### src/rtl/dmem_pkg.sv
// Shared constants, trace-entry type and level-width helper for dmem_trace_unit.
package dmem_pkg;

  localparam int DEF_DATA_W      = 32;
  localparam int DEF_ADDR_W      = 5;
  localparam int DEF_CNT_W       = 10;
  localparam int DEF_TRACE_DEPTH = 16;

  // Entry layout at default widths; the top re-declares it with its own widths.
  typedef struct packed {
    logic [DEF_ADDR_W-1:0] addr;
    logic [DEF_DATA_W-1:0] data;
    logic [DEF_CNT_W-1:0]  cycle;
  } trace_entry_t;

  function automatic int level_w(input int depth);
    return $clog2(depth) + 1;
  endfunction

endpackage

### src/rtl/trace_fifo.sv
// Generic synchronous FIFO with occupancy level; head is zero while empty.
module trace_fifo #(
  parameter int DEPTH = 16,
  parameter int WIDTH = 8
) (
  input  logic                   clk_i,
  input  logic                   rst_ni,
  input  logic                   push_i,
  input  logic [WIDTH-1:0]       din_i,
  input  logic                   pop_i,
  output logic [WIDTH-1:0]       dout_o,
  output logic [$clog2(DEPTH):0] level_o,
  output logic                   full_o,
  output logic                   empty_o
);

  localparam int PTR_W = $clog2(DEPTH);
  localparam int LVL_W = PTR_W + 1;

  logic [WIDTH-1:0] mem_q [0:DEPTH-1];
  logic [PTR_W-1:0] wr_q, wr_d, rd_q, rd_d;
  logic [LVL_W-1:0] cnt_q, cnt_d;
  logic             do_push, do_pop;

  assign empty_o = (cnt_q == '0);
  assign full_o  = (cnt_q == LVL_W'(DEPTH));
  assign do_pop  = pop_i && !empty_o;
  // A pop on a full FIFO frees the slot the simultaneous push lands in.
  assign do_push = push_i && (!full_o || do_pop);

  always_comb begin
    wr_d  = wr_q;
    rd_d  = rd_q;
    cnt_d = cnt_q;
    if (do_push) wr_d = wr_q + PTR_W'(1);
    if (do_pop)  rd_d = rd_q + PTR_W'(1);
    case ({do_push, do_pop})
      2'b10:   cnt_d = cnt_q + LVL_W'(1);
      2'b01:   cnt_d = cnt_q - LVL_W'(1);
      default: cnt_d = cnt_q;
    endcase
  end

  always_ff @(posedge clk_i or negedge rst_ni) begin
    if (!rst_ni) begin
      wr_q  <= '0;
      rd_q  <= '0;
      cnt_q <= '0;
    end else begin
      wr_q  <= wr_d;
      rd_q  <= rd_d;
      cnt_q <= cnt_d;
    end
  end

  always_ff @(posedge clk_i) begin
    if (do_push) mem_q[wr_q] <= din_i;
  end

  assign dout_o  = empty_o ? '0 : mem_q[rd_q];
  assign level_o = cnt_q;

endmodule

### src/rtl/dmem_trace_unit.sv
// Data RAM, writeback mux and cycle counter with an optional timestamped store trace.
// Define DMEM_TRACE_EN to build the trace FIFO; otherwise the trace port is tied off.
module dmem_trace_unit
  import dmem_pkg::*;
#(
  parameter int DATA_W      = DEF_DATA_W,
  parameter int ADDR_W      = DEF_ADDR_W,
  parameter int CNT_W       = DEF_CNT_W,
  parameter int TRACE_DEPTH = DEF_TRACE_DEPTH
) (
  input  logic                              clk_150MHz,
  input  logic                              reset,
  input  logic [DATA_W-1:0]                 alu_result,
  input  logic [DATA_W-1:0]                 write_data,
  input  logic                              memwr,
  input  logic                              memtoreg,
  output logic [DATA_W-1:0]                 wb_data,
  output logic [CNT_W-1:0]                  cycle_cnt,
  output logic                              trace_valid,
  input  logic                              trace_ready,
  output logic [ADDR_W-1:0]                 trace_addr,
  output logic [DATA_W-1:0]                 trace_data,
  output logic [CNT_W-1:0]                  trace_cycle,
  output logic [level_w(TRACE_DEPTH)-1:0]   trace_level,
  output logic                              trace_overflow
);

  localparam int RAM_DEPTH = 1 << ADDR_W;

  logic [DATA_W-1:0] mem_q [0:RAM_DEPTH-1];
  logic [ADDR_W-1:0] ram_addr;
  logic [CNT_W-1:0]  cnt_q, cnt_d;

  assign ram_addr = alu_result[ADDR_W-1:0];

  // RAM holds data only, so it is deliberately left out of reset.
  always_ff @(posedge clk_150MHz) begin
    if (memwr) mem_q[ram_addr] <= write_data;
  end

  assign wb_data = memtoreg ? mem_q[ram_addr] : alu_result;

  assign cnt_d = cnt_q + CNT_W'(1);

  always_ff @(posedge clk_150MHz or negedge reset) begin
    if (!reset) cnt_q <= '0;
    else        cnt_q <= cnt_d;
  end

  assign cycle_cnt = cnt_q;

`ifdef DMEM_TRACE_EN
  typedef struct packed {
    logic [ADDR_W-1:0] addr;
    logic [DATA_W-1:0] data;
    logic [CNT_W-1:0]  cycle;
  } entry_t;

  entry_t push_entry, head;
  logic   fifo_full, fifo_empty;
  logic   ovf_q, ovf_d;

  assign push_entry = '{addr: ram_addr, data: write_data, cycle: cnt_q};

  trace_fifo #(
    .DEPTH (TRACE_DEPTH),
    .WIDTH ($bits(entry_t))
  ) u_trace_fifo (
    .clk_i   (clk_150MHz),
    .rst_ni  (reset),
    .push_i  (memwr),
    .din_i   (push_entry),
    .pop_i   (trace_ready),
    .dout_o  (head),
    .level_o (trace_level),
    .full_o  (fifo_full),
    .empty_o (fifo_empty)
  );

  // Full implies a valid head, so a ready consumer always makes room.
  assign ovf_d = ovf_q | (memwr & fifo_full & ~trace_ready);

  always_ff @(posedge clk_150MHz or negedge reset) begin
    if (!reset) ovf_q <= 1'b0;
    else        ovf_q <= ovf_d;
  end

  assign trace_valid    = !fifo_empty;
  assign trace_addr     = head.addr;
  assign trace_data     = head.data;
  assign trace_cycle    = head.cycle;
  assign trace_overflow = ovf_q;
`else
  logic unused_trace_ready;
  assign unused_trace_ready = trace_ready;

  assign trace_valid    = 1'b0;
  assign trace_addr     = '0;
  assign trace_data     = '0;
  assign trace_cycle    = '0;
  assign trace_level    = '0;
  assign trace_overflow = 1'b0;
`endif

endmodule
### config.mk
export PLATFORM = ihp-sg13g2
export DESIGN_NAME = dmem_trace_unit
export DESIGN_NICKNAME = d
export VERILOG_FILES = /design/src/rtl/dmem_pkg.sv /design/src/rtl/trace_fifo.sv /design/src/rtl/dmem_trace_unit.sv
export SDC_FILE = /design/constraint.sdc
export NUM_CORES = 1
export LEC_CHECK = 0
export CAP_MARGIN = 10
export CORE_MARGIN = 22
export CORE_UTILIZATION = 25
export CTS_CLUSTER_SIZE = 4
export DETAILED_ROUTE_END_ITERATION = 16
export DONT_BUFFER_PORTS = 1
export MAX_ROUTING_LAYER = Metal4
export SKIP_CTS_REPAIR_TIMING = 1
export SLEW_MARGIN = 25
export SYNTH_ARGS = -nofsm -noshare
export SYNTH_HDL_FRONTEND = slang
export SYNTH_SLANG_ARGS = --single-unit
export TNS_END_PERCENT = 10
### constraint.sdc
create_clock -name clk_150MHz -period 1.75 [get_ports clk_150MHz]
set_input_delay 0.175 -clock clk_150MHz [delete_from_list [all_inputs] [get_ports clk_150MHz]]
set_output_delay 0.175 -clock clk_150MHz [all_outputs]
set_load 0.03 [all_outputs]
# Yosys cells after proc, flatten, opt, wreduce, memory -nomap -nowiden
# Memory sizes are Yosys's and may differ from the RTL's.
# Index checks and enable logic that the tools add are counted.
# op_classes
div	0
n_eq_ne	0
order_cmp	0
n_mux	3
bitwise_logic	0
reduce_logical	0
addsub	1
shift	0
mul	0
# op_table
operator	n
$mux 32	1
$add 10x1->10 const B	1
$mux 1	2
# totals
memories	1
mem_bits_ro	0
output_inout_bits	96
ramBits	1024
in_bits	69
regBits	10
latch_bits	0
word_cells	6
# mem_list
name	depth	width	rd	rd_ports_with_merged_regs	write_ports	line_no	source
mem_q	32	32	1	0	1	dmem_trace_unit.sv:30	logic [DATA_W-1:0] mem_q [0:RAM_DEPTH-1];

# Logic depth before layout (Yosys ltp)
# Gate-level depths: netlist (run 1).
# logic_depth
word_depth	2
ltp_mapped	9
mapped_depth_nobuf	5

# Worst setup path after synthesis (run 1)
# OpenSTA, ideal clock, no wires.
# synth_path
path_kind	input -> output
startpoint	input alu_result[1]
endpoint	output wb_data[3]
slack_ps	442
path_stages	7
arrival_time_ps	1133
n_path_buf	4
required_time_ps	1575
cell_sequence	buf_16 > buf_8 > buf_8 > buf_8 > mux4_1 > a22oi_1 > a221oi_1
# synth_between
elab_chain_cells	2
# synth_lines
item	line_no	source
start, declared	dmem_trace_unit.sv:13	input logic [DATA_W-1:0] alu_result,
$mem_v2 32x32	--	
$mux 32	dmem_trace_unit.sv:41	assign wb_data = memtoreg ? mem_q[ram_addr] : alu_result;
end, declared	dmem_trace_unit.sv:17	output logic [DATA_W-1:0] wb_data,
# No other way between the ends.

# Final worst setup path (run 1)
# layout_path
startpoint	input alu_result[1]
endpoint	output wb_data[11]
# The elaborated chain is that of the path after synthesis.

==> results.md, run 1 <==
* Status: finished, violations left
* Failing checks: hold timing, fanout limit, setup timing
* Critical path, cell by cell: buf_16 > buf_2 > buf_8 > buf_16 > buf_8 > buf_8 > mux4_1 > buf_8 > a22oi_1 > and2_1 > buf_8 > a22oi_1 > buf_8
* Min-delay src: write_data[4]
* Leakage at 16570 nW
* Yosys cell types at 38
* Share of layout cells above drive strength 1 at 0.1753
* Vias in the first global route at 34094
* Max-cap violation count at 0
* Top cell family by delay on the critical path: buffers and inverters
* I/O pin cnt at 165
* # Taps at 0
* GRT Util Overall at 0.08889
* Slew Limit Fails at 0
* Cell count after synthesis at 3561
* Mean Syn Cell Area at 25.87 um2
* TritonCTS clock tree: built
* Worst reg2reg path startpoint: cycle_cnt[0]
* Crit start category: input pin
* DRT Pass-1 Iters at 5
* CP max FO at 97
* Unrepaired setup endpoints after global routing: yes
* Worst path slowest cell: a22oi_1
* Arrival time of the worst setup path at 1660 ps
* Slew of the pin with the lowest slew margin at 828.0 ps
* Reg2Reg Depth at 5
* Worst-path clk slew at 20 ps
* Critical path buffer and inverter count at 9
* Die footprint at 0.4238 mm2
* Initial cell density of the core at 0.2510
* Max Clock Skew at 3.996 ps
* ANT nets after route at 0
* I/O Buffers at 0
* Most common cell after layout, fill and taps aside: mux2_1
* Cell Area, Placed at 0.1017 mm2
* Later-pin clock latency in the skew report at 430 ps
* Final Cycle Share at 1.047
* Top_reg_cell synth: dfrbpq_1
* Drc violations at 0
* Pins over their fanout limit at 35
* Via count at 31492
* Final setup vio count at 8
* Worst path max stage delay at 260 ps
* Min-Delay Path Class: in2reg
* Slew HR at 0.6698
* First-pass GRT wire length at 305600 um
* H-tree depth at 6
* Clock Sinks at 1034
* Dpl hpwl at 151700 um
* CP dominant cell by count: buf_8
* Critical Path Source: alu_result[1]
* Worst Slack Setup Final at -81.97 ps
* FP Rows at 160
* Vias per inst at 6.082
* Clk root buf: buf_16
* Core footprint at 0.3669 mm2
* WL/cell at 43.05 um
* Hold Vio Cnt, Final at 30
* Fill count at 22359
* Sequential cell area fraction in the yosys report at 0.5499
* Number of synthesis warnings at 1
* Fin util at 0.3297
* Largest net degree at the start of global routing at 318
* DRT iter0 DRCs at 1358
* Area growth from synthesis to layout at 31.32%
* Gr ovfl total at 0
* Worst path depth at 13
* Num CTS Buffers at 340
* CP endpoint kind: output pin
* WS Path Type: in2out
* Clock buffer depth at 4
* Post-Syn Area at 0.09212 mm2
* Worst hold margin at -44.53 ps
* Worst EP required at 1570 ps
* Commonest cells after routing, fill and taps aside: 1300 x mux2_1, 1033 x dfrbpq_1, 1024 x tiehi
* Max VDD drop at 26.00 mV
* Pwr Density at 708.1 mW/mm2
* GPL Wtd Cong at 0.5960
* Register bit total from synthesis at 1034
* Final instance area at 0.1210 mm2
* DIE HEIGHT at 651.0 um
* Fmax at 545.9 MHz
* Antenna violations before repair at 10
* Nets at 5189
* Final wirelength at 222900 um
* Hold path depth at 1
* Shortest period the worst path allows at 1832 ps
* Die width at 651.0 um
-- final timing paths --
path	end	slack, ps
worst min-delay path	mem_q[18][4]	-40
worst min register to register	mem_q[16][21]	310
worst max-delay path	wb_data[11]	-80
max in group asynchronous	cycle_cnt[8]	1280
worst max register to register	cycle_cnt[9]	570
min in group asynchronous	cycle_cnt[9]	440
-- per-layer routing --
metal / up-vias / GRT usage / wire length [um]
Metal1: 15875 / - / -
Metal2: 15169 / 0.1449 / 111800
Metal3: 448 / 0.1144 / 107200
Metal4: 0 / 0.001399 / 3937
Metal5: - / - / 0
-- cell families (layout without fill, tap and decap cells) --
group,count (synthesis),after routing,share of synthesized area
flip-flops,1034,1034,0.5499
AND/OR/NAND/NOR,440,440,0.04609
other,2,1128,0.0001576
buffers and inverters,500,991,0.08220
multiplexers,1407,1407,0.3003
AO/OA/AOI/OAI,169,169,0.01992
XOR/XNOR,9,9,0.001418
-- registers in the layout (all words and copies together) (netlist names) --
name / flops
mem_q: 1024
cycle_cnt: 10
-- layout make-up --
| type | count | area [um2] | area share |
|---|---|---|---|
| clock inverters | 1 | 7.258 | 0.00005999 |
| inverters | 35 | 201.4 | 0.001665 |
| tie cells | 1078 | 7824 | 0.06467 |
| diodes | 50 | 272.2 | 0.002250 |
| repair buffers | 606 | 12140 | 0.1004 |
| multi-input cells | 2025 | 34040 | 0.2814 |
| flip-flops and latches | 1034 | 50660 | 0.4187 |
| clock buffers | 349 | 15830 | 0.1309 |
-- power by group --
part           switching (mW)  internal [mW]
combinational            2.63           4.21
sequential               1.56           38.0
clock                    10.4           28.9
total                    14.6           71.1
-- cells in the mapped netlist (8+ instances only) --
| library cell | n | area [um2] |
|---|---|---|
| buf_8 | 157 | 3703 |
| a221oi_1 | 26 | 377.4 |
| a22oi_1 | 84 | 911.3 |
| buf_4 | 59 | 856.4 |
| buf_2 | 30 | 272.2 |
| and2_1 | 49 | 444.5 |
| mux4_1 | 107 | 4077 |
| mux2_1 | 1300 | 23590 |
| buf_16 | 25 | 1134 |
| nand3_1 | 156 | 1415 |
| nor4_1 | 8 | 87.09 |
| dfrbpq_1 | 1034 | 50650 |
| nor4_2 | 9 | 196.0 |
| nand2_1 | 55 | 399.2 |
| inv_1 | 31 | 168.7 |
| and4_1 | 28 | 406.4 |
| o21ai_1 | 21 | 190.5 |
| nand4_1 | 27 | 293.9 |
| buf_1 | 194 | 1408 |
| nand2b_1 | 12 | 108.9 |
| nor2_1 | 43 | 312.1 |
| a21oi_1 | 35 | 317.5 |
| nor2_2 | 20 | 217.7 |
-- per-stage QoR --
step / TNS (ps) / total power [mW] / hold slack [ps] / setup slack, ps / std cells
global placement: -664830 / 45.68 / 276.9 / -1065 / 4660
CTS: -272680 / 85.25 / -257.4 / -1422 / 5011
finish: -294.1 / 85.67 / -44.53 / -81.97 / 5178
detailed placement: -839560 / 45.99 / 277.5 / -1405 / 4661
global route: -10780 / 87.73 / 49.79 / -481.1 / 5178
floorplan: 0 / 44.26 / 272.0 / 442.3 / 4637
(Power assumes the default switching activity.)
==> run 2: changes to the inputs <==
- SLEW_MARGIN: 25 -> default
- clock period: 1.75 -> 2.2 ns (I/O delays scaled with it)
==> run 2 against run 1 <==
Largest power group unchanged. Design area down 1.9%. Critical path depth down 6. Non-clock buffer count down 65. Via count down 0.62%. Cell count down 2.1%. Worst setup slack better by 360 ps. Core utilization down 0.64 points. Global-route usage down 0.069 points. The run ends with hold timing, fanout limit unresolved.
==> results.md, run 2 (same netlist as run 1, synthesis figures left out) <==
* Top cell family by delay on the critical path: compound AO/OA/AOI/OAI gates (was buffers and inverters)
* Top register by number of flip-flops: mem_q (unchanged)
* Cell Area, Placed at 0.1009 mm2 (was 0.1017 mm2)
* Net Sw Frac at 0.1707 (was 0.1703)
* Worst EP required at 1980 ps (was 1570 ps)
* Clock buffer depth at 4 (unchanged)
* Largest net degree at the start of global routing at 414 (was 318)
* Leakage at 16680 nW (was 16570 nW)
* Via count at 31298 (was 31492)
* Fin util at 0.3233 (was 0.3297)
* H-tree depth at 6 (unchanged)
* Max Clock Skew at 3.277 ps (was 3.996 ps)
* Final instance area at 0.1186 mm2 (was 0.1210 mm2)
* Sw power at 11.61 mW (was 14.59 mW)
* Overall power at 68.00 mW (was 85.67 mW)
* Dpl hpwl at 150000 um (was 151700 um)
* Max-cap violation count at 0 (unchanged)
* Slew HR at 0.6777 (was 0.6698)
* Most common cell after layout, fill and taps aside: mux2_1 (unchanged)
* Final wirelength at 223500 um (was 222900 um)
* Worst Slack Setup Final at 274.1 ps (was -81.97 ps)
* Pwr Density at 573.1 mW/mm2 (was 708.1 mW/mm2)
* DRT iter0 DRCs at 1428 (was 1358)
* Worst path slowest cell: a221oi_1 (was a22oi_1)
* Number of flip-flops in the largest register at 1024 (unchanged)
* Worst hold margin at -42.14 ps (was -44.53 ps)
* Commonest cells after routing, fill and taps aside: 1300 x mux2_1, 1034 x dfrbpq_1, 1024 x tiehi (was 1300 x mux2_1, 1033 x dfrbpq_1, 1024 x tiehi)
* Fin cells at 5070 (was 5178)
* FP Rows at 160 (unchanged)
* Clk pwr share at 0.461 (was 0.459)
* WL/cell at 44.09 um (was 43.05 um)
* Vias per inst at 6.173 (was 6.082)
* Gr ovfl total at 0 (unchanged)
* TritonCTS clock tree: built (unchanged)
* Worst path max stage delay at 420 ps (was 260 ps)
* Shortest period the worst path allows at 1926 ps
* Unrepaired setup endpoints after global routing: yes (unchanged)
* GRT Util Overall at 0.08820 (was 0.08889)
* Nets at 5124 (was 5189)
* Critical path buffer and inverter count at 3 (was 9)
* GPL Wtd Cong at 0.5950 (was 0.5960)
* Final Cycle Share at 0.8754
* Clk root buf: buf_16 (unchanged)
* Comb pwr share at 0.077 (was 0.080)
* Seq pwr share at 0.462 (was 0.461)
* Vias in the first global route at 33676 (was 34094)
* Failing checks: hold timing, fanout limit (was hold timing, fanout limit, setup timing)
* I/O pin cnt at 165 (unchanged)
* Antenna violations before repair at 4 (was 10)
* Crit start category: input pin (unchanged)
* Routed Metal3 length at 108200 um (was 107200 um)
* CP max FO at 31 (was 97)
* Clock Sinks at 1034 (unchanged)
* Setup WS pre-CTS at -781.5 ps (was -1405 ps)
* WS Path Type: in2out (unchanged)
* Max VDD drop at 12.58 mV (was 26.00 mV)
* # Taps at 0 (unchanged)
* Drc violations at 0 (unchanged)
* Core footprint at 0.3669 mm2 (unchanged)
* I/O Buffers at 0 (unchanged)
* Num CTS Buffers at 340 (unchanged)
* Cell Count Post-Placement at 4629 (was 4661)
* Routed length on Metal4 at 3966 um (was 3937 um)
* ANT nets after route at 0 (unchanged)
* Status: finished, violations left (unchanged)
* Area growth from synthesis to layout at 28.79% (was 31.32%)
* Arrival time of the worst setup path at 1710 ps (was 1660 ps)
* Final setup vio count at 0 (was 8)
* Die footprint at 0.4238 mm2 (unchanged)
* Int Pwr at 56.37 mW (was 71.06 mW)
* DRT Pass-1 Iters at 4 (was 5)
* CP endpoint kind: output pin (unchanged)
* Worst-path clk slew at 20 ps (about the same)
* First-pass GRT wire length at 302500 um (was 305600 um)
* Wl on Metal2 at 111400 um (was 111800 um)
* DIE HEIGHT at 651.0 um (unchanged)
* Slew of the pin with the lowest slew margin at 808.1 ps (was 828.0 ps)
* Pins over their fanout limit at 42 (was 35)
* Slew Limit Fails at 0 (unchanged)
* Die width at 651.0 um (unchanged)
* Critical path, cell by cell: nand2b_1 > buf_4 > nor2_1 > buf_2 > a22oi_1 > a221oi_1 > buf_8 (was buf_16 > buf_2 > buf_8 > buf_16 > buf_8 > buf_8 > mux4_1 > buf_8 > a22oi_1 > and2_1 > buf_8 > a22oi_1 > buf_8)
* Hold Vio Cnt, Final at 50 (was 30)
* Setup TNS at 0 ps (was -294.1 ps)
* Later-pin clock latency in the skew report at 430 ps (about the same)
* Share of layout cells above drive strength 1 at 0.1612 (was 0.1753)
* Min-Delay Path Class: in2reg (unchanged)
* Fmax at 519.2 MHz
* Initial cell density of the core at 0.2510 (unchanged)
-- run 2: cell count changes in the layout (fill, tap and decap cells not counted), sizes merged --
| cell | before | now |
|---|---|---|
| buf | 918 | 843 |
| antennanp | 50 | 7 |
| dlygate4sd3 | 37 | 47 |
-- run 2: layer usage --
metal	GRT usage	up-vias	share of wire
Metal1	-	15685	-
Metal2	0.1442	15135	0.50
Metal3	0.1134	478	0.48
Metal4	0.001042	0	0.018
Metal5	-	-	0
-- run 2: path summary, 6_finish.rpt --
kind | startpoint | to | slack, ps | cells after the start
max | alu_result[3] | wb_data[3] | 270 | 7
min | write_data[17] | mem_q[28][17] | -40 | 1
max reg2reg | cycle_cnt[0] | cycle_cnt[9] | 1020 | 5
min reg2reg | mem_q[29][18] | mem_q[29][18] | 310 | 1
max in group asynchronous | reset | cycle_cnt[9] | 1680 | 1
min in group asynchronous | reset | cycle_cnt[1] | 490 | 1
-- run 2: power groups by stage --
stage / logic, mW / registers [mW] / clock network (mW)
3_5_place_dp: 4.90 / 31.6 / 0
2_1_floorplan: 4.13 / 31.1 / 0
4_1_cts: 4.97 / 31.4 / 31.3
3_3_place_gp: 4.84 / 31.4 / 0
5_1_grt: 5.70 / 31.7 / 32.3
6_report: 5.25 / 31.4 / 31.3
-- run 2: worst register-to-register path: stages, from the launching register on --
cell and delay [ps]:
dfrbpq_1 290, nand3_1 180, nor2_2 120, and3_1 190, nand4_1 150, xnor2_1 120
-- run 2: layout make-up --
| class | instances | area, um2 |
|---|---|---|
| tie | 1078 | 7824 |
| clock inverter | 1 | 7.258 |
| inverter | 35 | 201.4 |
| clock buffer | 349 | 15830 |
| antenna | 7 | 38.10 |
| multi-input combinational | 2025 | 34010 |
| fill | 22431 | 248300 |
| timing repair buffer | 541 | 10080 |
| sequential | 1034 | 50650 |
